### src/rtl/imem_refill_arbiter.sv
// imem_refill_arbiter
// Shares one byte-serial instruction memory (16 memory cycles per 128-bit block)
// between the active I-cache (port 0) and the standby I-cache (port 1).
// One refill is in flight at a time. mem_address is frozen for the whole refill.
// The returned block is registered per port. The owner sees a single-cycle busywait release.
// Build option: define IMEM_ARB_RR_EN for round-robin tie-breaking. Without it,
// port 0 wins every tie (fixed priority).
module imem_refill_arbiter #(
    parameter int unsigned ADDR_W = 28,
    parameter int unsigned DATA_W = 128
) (
    input  logic              clock,
    input  logic              reset,
    input  logic              read0,
    input  logic [ADDR_W-1:0] address0,
    output logic [DATA_W-1:0] readdata0,
    output logic              busywait0,
    input  logic              read1,
    input  logic [ADDR_W-1:0] address1,
    output logic [DATA_W-1:0] readdata1,
    output logic              busywait1,
    output logic              mem_read,
    output logic [ADDR_W-1:0] mem_address,
    input  logic [DATA_W-1:0] mem_readdata,
    input  logic              mem_busywait
);

    localparam logic [1:0] IDLE    = 2'd0;
    localparam logic [1:0] BUSY    = 2'd1;
    localparam logic [1:0] CAPTURE = 2'd2;
    localparam logic [1:0] DONE    = 2'd3;

    logic [1:0] state;
    logic [1:0] state_next;
    logic       owner;
    logic       any_req;
    logic       grant1;
    logic       grant;

`ifdef IMEM_ARB_RR_EN
    logic       last_grant;
`endif

    assign any_req = read0 || read1;
    // A grant is only ever taken in IDLE, so the address is sampled once per refill.
    assign grant   = (state == IDLE) && any_req;

    // Pick the winning port; only meaningful while any_req is high.
    always_comb begin
`ifdef IMEM_ARB_RR_EN
        if (read0 && read1) begin
            grant1 = !last_grant;
        end else begin
            grant1 = read1;
        end
`else
        grant1 = !read0;
`endif
    end

    // Next-state logic for the refill sequence.
    always_comb begin
        state_next = state;
        case (state)
            IDLE:    if (any_req) state_next = BUSY;
            BUSY:    if (!mem_busywait) state_next = CAPTURE;
            CAPTURE: state_next = DONE;
            default: state_next = IDLE;
        endcase
    end

    // State, owner and the frozen memory address.
    always_ff @(posedge clock or negedge reset) begin
        if (!reset) begin
            state       <= IDLE;
            owner       <= 1'b0;
            mem_address <= '0;
        end else begin
            state <= state_next;
            if (grant) begin
                owner       <= grant1;
                mem_address <= grant1 ? address1 : address0;
            end
        end
    end

`ifdef IMEM_ARB_RR_EN
    // Remember the most recent winner so the next tie goes the other way.
    always_ff @(posedge clock or negedge reset) begin
        if (!reset) begin
            last_grant <= 1'b1;
        end else if (grant) begin
            last_grant <= grant1;
        end
    end
`endif

    // Per-port block registers. They are loaded only when that port owns the refill.
    always_ff @(posedge clock or negedge reset) begin
        if (!reset) begin
            readdata0 <= '0;
            readdata1 <= '0;
        end else if (state == CAPTURE) begin
            if (owner) begin
                readdata1 <= mem_readdata;
            end else begin
                readdata0 <= mem_readdata;
            end
        end
    end

    assign mem_read  = (state == BUSY);
    // A port that has dropped its request is never stalled.
    assign busywait0 = read0 && !((state == DONE) && !owner);
    assign busywait1 = read1 && !((state == DONE) && owner);

endmodule

### config.mk
export PLATFORM = asap7
export DESIGN_NAME = imem_refill_arbiter
export DESIGN_NICKNAME = d
export VERILOG_FILES = /design/src/rtl/imem_refill_arbiter.sv
export SDC_FILE = /design/constraint.sdc
export NUM_CORES = 1
export LEC_CHECK = 0
export ABC_CLOCK_PERIOD_IN_PS = 330
export BUFFER_PORTS_ARGS = -buffer_cell BUFx3_ASAP7_75t_R
export CAP_MARGIN = 15
export CORE_MARGIN = 1
export CORE_UTILIZATION = 36
export CORNER = TC
export CTS_CLUSTER_DIAMETER = 30
export CTS_CLUSTER_SIZE = 24
export DETAILED_ROUTE_END_ITERATION = 10
export PLACE_DENSITY = 0.59
export SLEW_MARGIN = 0
export SYNTH_ARGS = -nofsm -noshare
export SYNTH_HDL_FRONTEND = slang
export SYNTH_SLANG_ARGS = --single-unit
### constraint.sdc
# times in ps, capacitances in fF
create_clock -name clock -period 330 [get_ports clock]
set_input_delay 49.5 -clock clock [delete_from_list [all_inputs] [get_ports clock]]
set_output_delay 49.5 -clock clock [all_outputs]
set_load 5 [all_outputs]
After elaboration in Yosys (flattened, before gate mapping). Index checks and enable logic that the tools add are counted.

Memories: 0. Bits in read-only memories: 0. Register bits: 287. Bits in latches: 0. Input bits: 189. Bits in writable memories: 0. Output and inout port bits: 287.

Reduce and logical (&&, ||, !) cells: 14. $add $sub $neg: 0. Shifts and indexed selects: 0. Multipliers: 0. Bitwise gates (word level): 1. Muxes and demuxes: 4. Eq/ne operators: 5. Div/mod/pow operators: 0. Magnitude comparators: 0.

Operators by type and width (count): $mux 28 (1); $pmux 2 s3 (1); $reduce_and 2->1 (3); $logic_and 1x1->1 (5); $eq 2x2->1 const B (2); $logic_not 1->1 (4); $mux 2 (2); $ne 2x2->1 const B (2); $eq 2x1->1 const B (1); $logic_not 2->1 (1); $logic_or 1x1->1 (1); $not 1->1 (1).

Depth between registers and ports, before layout. Gate-level depths: netlist (run 1).

Depth in word-level cells: 4. Depth in mapped cells: 6. Mapped depth without buffers: 3.

Least setup slack after synthesis (run 1). No wires, ideal clock.

Path kind: register -> register. Start point: reg state[0]. End point: reg mem_address[0]. Data required time: 305.9 ps. Stages on the path, launching flop included: 7. Library setup time: 24.1 ps. Path slack: 99.8 ps. Clock period less this slack: 230.2 ps. Arrival: 206.1 ps. Buffers on the path: 3. Cell sequence: DFFASRHQNx1 > BUFx6f > OA211x2 > BUFx6f > BUFx6f > OA211x2 > AOI21x1.

Cells in the longest elaborated chain, start to end: 2.

RTL lines: from (decl) (RTL line 33) `logic [1:0] state;`; from (signal assigned) (RTL line 79) `state <= state_next;`; $logic_not 2->1 (RTL line 46) `assign grant = (state == IDLE) && any_req;`; $logic_and 1x1->1 (RTL line 46); to (signal assigned) (RTL line 82) `mem_address <= grant1 ? address1 : address0;`; to (decl) (RTL line 23) `output logic [ADDR_W-1:0] mem_address,`.

No other way between the ends. A chain may end at the register's enable or synchronous reset.

Worst setup path in the final report (run 1).
Start point: reg state[1]. End point: reg readdata0[80].

Cells in the longest elaborated chain, start to end: 2.

RTL lines: $eq 2x2->1 (RTL line 103) `end else if (state == CAPTURE) begin`; $reduce_and 2->1 (no source line); to (signal assigned) (RTL line 107) `readdata0 <= mem_readdata;`; to (decl) (RTL line 16) `output logic [DATA_W-1:0] readdata0,`.

No other way between the ends.

==> flow_summary.toml, run 1 <==
[route]
drt_drc_violations_left = 0
routed_wirelength_um = 5760
top_layer = "M5"
wl_m2_um = 2080
post_drt_via_cell_ratio = 6.92
vias = 16485
drtPass1Iterations = 4
drt-initial-drc-count = 333
ant_nets = 0
wl_m4_um = 771
wl_per_cell_um = 2.42
route.m3.wl_um = 2620

[yosys]
ys_ff_latch = 287
postSynthCellCount = 1342
synthFlopType = "DFFASRHQNx1"
synth_area_leaders = "DFFASRHQNx1 (56%), INVx1 (7.1%), OA21x2 (6.9%)"
netlist.top_cell.by_area = "DFFASRHQNx1"
async_flop_share_pct = 100
synth.distinct_cells = 20
synth-warning-count = 1
yosysSeqAreaShare_pct = 56.2
netlist_top_cells_count = "INVx1 (312), DFFASRHQNx1 (287), OA21x2 (131)"
syn_area_um2 = 194
yosysMostFrequentCell = "INVx1"
yosys.area.top_type_share_pct = 56.2
syn_area_per_cell_um2 = 0.144

[run]
max_cap_violations = 0

[global_route]
grt_pass1_vias = 14888
gr-total-overflow = 0
grt_start_max_net_pins = 115
grt_pass1_wl_um = 8670
grt_usage_pct = 10.6

[timing]
finalHoldViolCount = 0
worstMarginPinSlew_ps = 289
timing.final.max_slew_violations = 0
fin_skew_ps = 6.70
max_freq_mhz = 3140
min_period_over_period_pct = 96.6
layout_min_cycle_time_ps = 319
setup_viol = 0
slew_headroom_pct = 9.69

[worst_setup_path]
critPathMaxFanout = 83
path_buf_inv = 2
path_class = "reg2reg"
cpPeakStageDelay_ps = 65
path_delay_family = "buffers and inverters"
cp_slowest_cell = "DFFASRHQNx1"
cp.required_ps = 404
cp.arrival_ps = 392
crit_chain = "BUFx3 > OR3x1 > BUFx24 > AO21x1"
end_kind = "flop"
critPathLaunchType = "flop"

[final_layout]
layout-drive-gt1-share_pct = 39.7
area_delta_synth_final_pct = 37.4
diodes = 0
fillers = 2794
final_nets = 2401
fin_area_um2 = 266

[floorplan]
initial_core_util_pct = 36.5
die_area_um2 = 634
coreArea_um2 = 530
die_x_um = 25.2
die_y_um = 25.2
rows = 85
io_pins = 476

[power]
p_seq_share_pct = 31.2
ir_drop_mv = 8.98
power_switching_share_pct = 43.9
switchingPower_mw = 2.81
intPower_mw = 3.60
power_density_nw_per_um2 = 24100
total_power_mw = 6.41
combPwrFrac_pct = 59.2
p_leak_nw = 190
clkPwrFrac_pct = 9.6

[clock_network]
cts_root_buffer = "BUFx8"
clk_path_buf_depth = 3
cts_sinks = 287
insertion_delay_ps = 84
cts_made_buffers = 15
clk_pin_slew_ps = 19
cts_max_level = 1
tritoncts = "done"

[place]
dp_hpwl_um = 3940
placed_cell_area_um2 = 247
numPortBuffers = 475
gp_congestion = 0.571

[hold_path]
hold_class = "in2reg"

[status]
status = "completed"
-- registers in the layout, summed over array words and instances (netlist names) --
name and count:
readdata0 128, readdata1 128, mem_address 28, state 2, owner 1
-- logic make-up (layout without fill, tap and decap cells) --
logic type	Yosys count	in the layout	synth area share, %
simple gates	292	292	15.2
other cells	1	287	0.0226
compound gates	320	320	16.4
buf+inv	442	1025	12.2
flops	287	287	56.2
-- worst register-to-register path, stage by stage (launching register included) --
cell and delay (ps):
DFFASRHQNx1 65, BUFx3 31, OR3x1 43, BUFx24 36
AO21x1 134
-- final cells by class --
type                    count  area [um^2]  share of cell area, %
flip-flops and latches    287          109                   40.9
multi-input cells         612         61.0                   22.9
repair buffers            694         60.3                   22.7
inverters                 315         13.9                   5.21
tie cells                 287         12.6                   4.72
well taps                 170         4.96                   1.86
clock buffers              16         4.45                   1.67
-- path summary, 6_finish.rpt --
| kind | start | endpoint | slack (ps) | cells after the start |
|---|---|---|---|---|
| worst max-delay path | state[1] | readdata0[80] | 11 | 4 |
| worst min-delay path | address1[13] | mem_address[13] | 3 | 4 |
| worst max register to register | state[1] | readdata0[80] | 11 | 4 |
| worst min register to register | mem_address[14] | mem_address[14] | 57 | 1 |
| max in group asynchronous | reset | readdata0[78] | 148 | 4 |
| min in group asynchronous | reset | mem_address[15] | 10 | 3 |
-- metal layers --
layer  GRT usage, %  up-vias
M1                -     5897
M2             24.7     8938
M3             19.9     1372
M4             4.39      278
M5             3.39        0
M6                0        0
M7                0        -
-- power groups by stage --
stage                     registers [mW]  clock network, mW  logic (mW)
final                               2.00              0.617        3.79
after floorplan                     2.00                  0        2.62
after CTS                           2.00              0.627        3.79
after global routing                2.02              0.654        3.93
after detailed placement            2.03                  0        3.70
after global placement              2.03                  0        3.70
-- metrics by stage --
step / setup slack, ps / TNS, ps / cells / hold WS [ps] / util [%]
6_report: 11.4 / 0 / 2381 / 3.00 / 50.1
5_1_grt: -4.07 / -4.07 / 2381 / 0.327 / 50.1
4_1_cts: 3.55 / 0 / 2379 / 0.0215 / 50.1
3_5_place_dp: 47.4 / 0 / 2175 / 57.8 / 46.6
3_3_place_gp: 55.0 / 0 / 2175 / 57.8 / 46.6
2_1_floorplan: 99.8 / 0 / 1628 / 28.3 / -
-- layout by cell type (no fill, tap or decap), types with 4 or more instances in the layout --
| master | instances |
|---|---|
| AND4x1 | 128 |
| AO21x1 | 129 |
| AOI21x1 | 30 |
| BUFx10 | 4 |
| BUFx16f | 13 |
| BUFx2 | 188 |
| BUFx3 | 484 |
| BUFx6f | 15 |
| BUFx8 | 4 |
| DFFASRHQNx1 | 287 |
| INVx1 | 312 |
| NAND2x1 | 28 |
| OA211x2 | 29 |
| OA21x2 | 131 |
| OR4x1 | 128 |
| TIEHIx1 | 287 |
-- repair_timing --
item,in CTS,in global routing
setup buffers,2,0
gates cloned,0,1
resized for setup,0,4
hold endpoints to repair,214,1
hold buffers,186,1
setup endpoints to repair,1,53
(Power assumes the default switching activity.)
==> inputs of run 2 (changes only) <==
--- a/config.mk
+++ b/config.mk
@@ -6,7 +6,6 @@
 export NUM_CORES = 1
 export LEC_CHECK = 0
 export ABC_CLOCK_PERIOD_IN_PS = 330
-export BUFFER_PORTS_ARGS = -buffer_cell BUFx3_ASAP7_75t_R
 export CAP_MARGIN = 15
 export CORE_MARGIN = 1
 export CORE_UTILIZATION = 36
@@ -14,7 +13,8 @@
 export CTS_CLUSTER_DIAMETER = 30
 export CTS_CLUSTER_SIZE = 24
 export DETAILED_ROUTE_END_ITERATION = 10
-export PLACE_DENSITY = 0.59
+export DONT_BUFFER_PORTS = 1
+export PLACE_DENSITY = 0.51
 export SLEW_MARGIN = 0
 export SYNTH_ARGS = -nofsm -noshare
 export SYNTH_HDL_FRONTEND = slang
==> run 2 against run 1 <==
The run now ends with hold timing unresolved. Via count down 7.2%. Power down 11%. Routed wire length down 1.4%. Critical path type unchanged. Sequential cell count unchanged. Die area unchanged. First-iteration DRC count down 7.2%. Design area down 11%. Register-to-register slack worse by 4 ps. Critical path depth up 3. Hold slack worse by 6.8 ps. Sequential share of layout area up 5.3 points.
==> flow_summary.toml, run 2 (synthesis gave the netlist of run 1 again) <==
[floorplan]
die_x_um = 25.2
coreArea_um2 = 530
io_pins = 476
die_y_um = 25.2
rows = 85
initial_core_util_pct = 36.5
die_area_um2 = 634

[worst_setup_path]
critPathMaxFanout = 28
cp.arrival_ps = 385
cp_slowest_cell = "OA211x2"
crit_chain = "BUFx3 > BUFx3 > OA211x2 > OA211x2 > BUFx2 > AOI21x1 > BUFx2"
path_class = "reg2reg"
critPathLaunchType = "flop"
cpPeakStageDelay_ps = 62
cp.required_ps = 392
path_delay_family = "compound AO/OA/AOI/OAI gates"
end_kind = "flop"
path_buf_inv = 4

[global_route]
grt_usage_pct = 10.2
gr-total-overflow = 0
grt_start_max_net_pins = 288
grt_pass1_wl_um = 8240
grt_pass1_vias = 13337

[timing]
slew_headroom_pct = 16.7
setup-tns-final_ps = 0
max_freq_mhz = 3100
setup_ws_ps = 7.67
min_period_over_period_pct = 97.7
layout_min_cycle_time_ps = 322
worstMarginPinSlew_ps = 266
timing.final.max_slew_violations = 0
setup_viol = 0
finalHoldViolCount = 5
fin_skew_ps = 7.23
hold_ws_ps = -3.78

[hold_path]
hold_class = "in2async"

[power]
total_power_mw = 5.73
ir_drop_mv = 9.30
power_density_nw_per_um2 = 24300
p_leak_nw = 156

[clock_network]
cts_made_buffers = 15
cts_sinks = 287
insertion_delay_ps = 83
cts_root_buffer = "BUFx8"
clk_pin_slew_ps = 19
cts_max_level = 1
clk_path_buf_depth = 3
tritoncts = "done"

[final_layout]
final_cell_mix = "BUFx2 (349), INVx1 (312), DFFASRHQNx1 (287), TIEHIx1 (287), OA21x2 (131)"
layout-drive-gt1-share_pct = 29.6
final_nets = 2083
top_regs = "readdata0: 128 flops, readdata1: 128 flops, mem_address: 28 flops"
layout_commonest_cell = "BUFx2"
fin_area_um2 = 236
diodes = 0
area_delta_synth_final_pct = 21.8

[place]
gp_congestion = 0.581
dp_hpwl_um = 3590
dpl_worst_slack_ps = 57.6
numPortBuffers = 0
placed_cell_area_um2 = 204

[run]
max_cap_violations = 0

[route]
wl_per_cell_um = 2.75
routed_wirelength_um = 5680
vias = 15301
drt-initial-drc-count = 309
ant_nets = 0
post_drt_via_cell_ratio = 7.42
drt_drc_violations_left = 0
drtPass1Iterations = 4

[status]
failed_checks = "hold timing"
status = "finished, violations left"
==> run 2: per-layer routing <==
layer,vias up,wire length [um],global-route usage [%]
M4,288,811,5.16
M6,0,0,0
M3,1312,2570,19.3
M1,5261,-,-
M7,-,0,0
M5,0,292,3.04
M2,8440,2000,23.0
==> run 2: area by class of cell <==
cell class / count / area, um^2
multi-input combinational: 612 / 61.0
fill: 2725 / 295
inverter: 315 / 13.9
tie: 287 / 12.6
clock buffer: 16 / 4.45
timing repair buffer: 376 / 30.0
sequential: 287 / 109
tap: 170 / 4.96
==> run 2: stage by stage <==
stage | cells | utilization, %
after global placement | 1689 | 38.4
final | 2063 | 44.4
after CTS | 2051 | 44.1
after detailed placement | 1689 | 38.4
after floorplan | 1628 | -
after global routing | 2063 | 44.4
==> run 2: power by group <==
part | switching (mW) | internal (mW)
Sequential | 0.178 | 1.82
Clock | 0.334 | 0.285
Combinational | 2.19 | 0.928
Total | 2.70 | 3.04
==> run 2: what timing repair did <==
item | 4_1_cts | 5_1_grt
endpoints found under the setup margin | 3 | 1
hold buffers | 340 | 9
setup buffers | 5 | 1
pin swaps | 1 | 2
gates resized for setup | 6 | 1
cloned | 1 | 0
hold endpoints to repair | 574 | 102
==> run 2: worst paths after layout <==
path | start | to | slack, ps | cells past startpoint
min | reset | readdata1[22] | -4 | 2
max reg2reg | state[0] | mem_address[6] | 8 | 7
min in group clock | mem_readdata[95] | readdata0[95] | 3 | 3
max in group asynchronous | reset | readdata1[102] | 156 | 3
max | state[0] | mem_address[6] | 8 | 7
min reg2reg | mem_address[7] | mem_address[7] | 57 | 1
==> inputs of run 3 (changes only) <==
--- a/config.mk
+++ b/config.mk
@@ -10,11 +10,10 @@
 export CORE_MARGIN = 1
 export CORE_UTILIZATION = 36
 export CORNER = TC
-export CTS_CLUSTER_DIAMETER = 30
 export CTS_CLUSTER_SIZE = 24
 export DETAILED_ROUTE_END_ITERATION = 10
 export DONT_BUFFER_PORTS = 1
-export PLACE_DENSITY = 0.51
+export PLACE_DENSITY = 0.54
 export SLEW_MARGIN = 0
 export SYNTH_ARGS = -nofsm -noshare
 export SYNTH_HDL_FRONTEND = slang
==> run 3 against run 2 <==
The run now ends clean. Routed wire length down 1.3%. Sequential cell count unchanged. Design area increased by 2.0%. Register-to-register slack improved by 9 ps. Sequential power barely moved. Clock power rose by 31%. Via count grew 0.59%. Power grew 3.4%. Final cell count grew 1.9%. Critical path depth is 4 lower. Combinational power about the same. Largest cell class unchanged.
==> flow_summary.toml, run 3 (synthesis gave the netlist of run 1 again) <==
[status]
status = "completed"

[final_layout]
final_util_pct = 45.3
layout.cells.non_filler = 2102
area_delta_synth_final_pct = 24.2
layout_commonest_cell = "BUFx2"
multiInputGateArea_um2 = 61.0
final-seq-area_um2 = 109
top_regs = "readdata0: 128 flops, readdata1: 128 flops, mem_address: 28 flops"
fillers = 2673
diodes = 0
final_cell_mix = "BUFx2 (379), INVx1 (312), DFFASRHQNx1 (287), TIEHIx1 (287), OA21x2 (131)"
fin_area_um2 = 240
layout-drive-gt1-share_pct = 31.0
final_nets = 2110

[global_route]
grt_usage_pct = 10.1
use_m2_pct = 22.4
gr-total-overflow = 0
m3_usage_pct = 19.1
grt_pass1_wl_um = 8190
grt_pass1_vias = 13584
globalRoutem4Util_pct = 4.84
grt_start_max_net_pins = 288
gr-max-usage-layer = "M2"

[timing]
min_period_over_period_pct = 96.8
layout_min_cycle_time_ps = 319
slew_headroom_pct = 15.0
setup_viol = 0
finalHoldViolCount = 0
rsz0062_at_grt = "yes"
setup-tns-final_ps = 0
worstMarginPinSlew_ps = 272
fin_skew_ps = 8.81
timing.final.max_slew_violations = 0
max_freq_mhz = 3130

[power]
ir_drop_mv = 9.26
power_switching_share_pct = 46.1
power_density_nw_per_um2 = 24700
intPower_mw = 3.20
clkPwrFrac_pct = 13.7
p_seq_share_pct = 33.7
p_leak_nw = 164
switchingPower_mw = 2.73
total_power_mw = 5.93
combPwrFrac_pct = 52.6

[route]
drt-initial-drc-count = 279
vias = 15391
ant_nets = 0
routed_wirelength_um = 5610
wl_per_cell_um = 2.67
drtPass1Iterations = 4
drt_drc_violations_left = 0
post_drt_via_cell_ratio = 7.32

[run]
max_cap_violations = 0

[floorplan]
die_area_um2 = 634
io_pins = 476
die_x_um = 25.2
initial_core_util_pct = 36.5
die_y_um = 25.2
coreArea_um2 = 530
rows = 85

[clock_network]
cts_max_level = 1
cts_made_buffers = 18
clk_path_buf_depth = 3
insertion_delay_ps = 88
clk_pin_slew_ps = 21
tritoncts = "done"
cts_sinks = 287
cts_root_buffer = "BUFx8"

[worst_setup_path]
critPathLaunchType = "flop"
worst-r2r-setup-slack_ps = 17
cpPeakStageDelay_ps = 65
critPathMaxFanout = 49
crit_chain = "BUFx10 > OR2x2 > OA21x2"
path_buf_inv = 1
path_class = "reg2out"
cp_slowest_cell = "DFFASRHQNx1"
end_kind = "output pin"
path_delay_family = "flip-flops"
cp.required_ps = 281
cp.arrival_ps = 270

[place]
gp_congestion = 0.594
placed_cell_area_um2 = 204
numPortBuffers = 0
dp_cells = 1689
dp_hpwl_um = 3560

[hold_path]
hold_class = "in2async"
[run 3: changes by cell type in the layout (fill, tap and decap cells not counted)]
cell     change
BUFx3        -2
BUFx12f      -1
BUFx16f      +5
INVx5        +1
BUFx12       -1
BUFx4        -1
BUFx24       +1
INVx8        +1
BUFx2       +30
INVx4        +1
BUFx10       +1
BUFx8        +4
[run 3: power groups by stage]
stage,sequential [mW],combinational [mW],clock (mW)
global route,2.03,3.24,0.851
CTS,2.00,3.08,0.822
global placement,2.03,2.83,0
floorplan,2.00,2.62,0
finish,2.00,3.12,0.812
detailed placement,2.03,2.84,0
[run 3: timing repair]
item / 4_1_cts / 5_1_grt
gates cloned: 1 / 0
gates resized for setup: 3 / 5
setup buffers: 2 / 0
hold buffers: 348 / 29
pin swaps: 1 / 2
hold endpoints to repair: 574 / 194
endpoints found under the setup margin: 3 / 3
[run 3: worst min-delay path, stage by stage]
cell and delay, ps:
BUFx2 14, BUFx8 24, BUFx24 30
[run 3: final cells by class]
class	count	share of cell area [%]
Clock inverter	3	0.133
Inverter	315	5.77
Tie cell	287	5.22
Tap cell	170	2.06
Timing Repair Buffer	400	13.3
Multi-Input combinational cell	612	25.4
Sequential cell	287	45.3
Clock buffer	28	2.88
[run 3: routing by layer]
layer	share of wire (%)	vias up	wire length, um
M4	15	301	833
M2	34	8375	1930
M1	-	5327	-
M6	0	0	0
M5	6.0	0	334
M3	45	1388	2510
M7	0	-	0
[run 3: per-stage QoR]
| stage | hold slack (ps) | worst slack [ps] |
|---|---|---|
| after floorplan | 28.3 | 99.8 |
| after global placement | 35.6 | 60.4 |
| after detailed placement | 35.1 | 57.5 |
| after CTS | -63.8 | 2.43 |
| after global routing | 0.897 | -1.46 |
| final | 1.40 | 10.7 |
[run 3: path summary, 6_finish.rpt]
| check | start | to | cells past startpoint |
|---|---|---|---|
| worst min-delay path | reset | readdata1[70] | 3 |
| worst min register to register | mem_address[9] | mem_address[9] | 2 |
| worst max register to register | state[1] | readdata0[85] | 6 |
| min in group clock | mem_readdata[7] | readdata0[7] | 3 |
| worst max-delay path | state[1] | busywait0 | 3 |
| max in group asynchronous | reset | readdata0[114] | 3 |
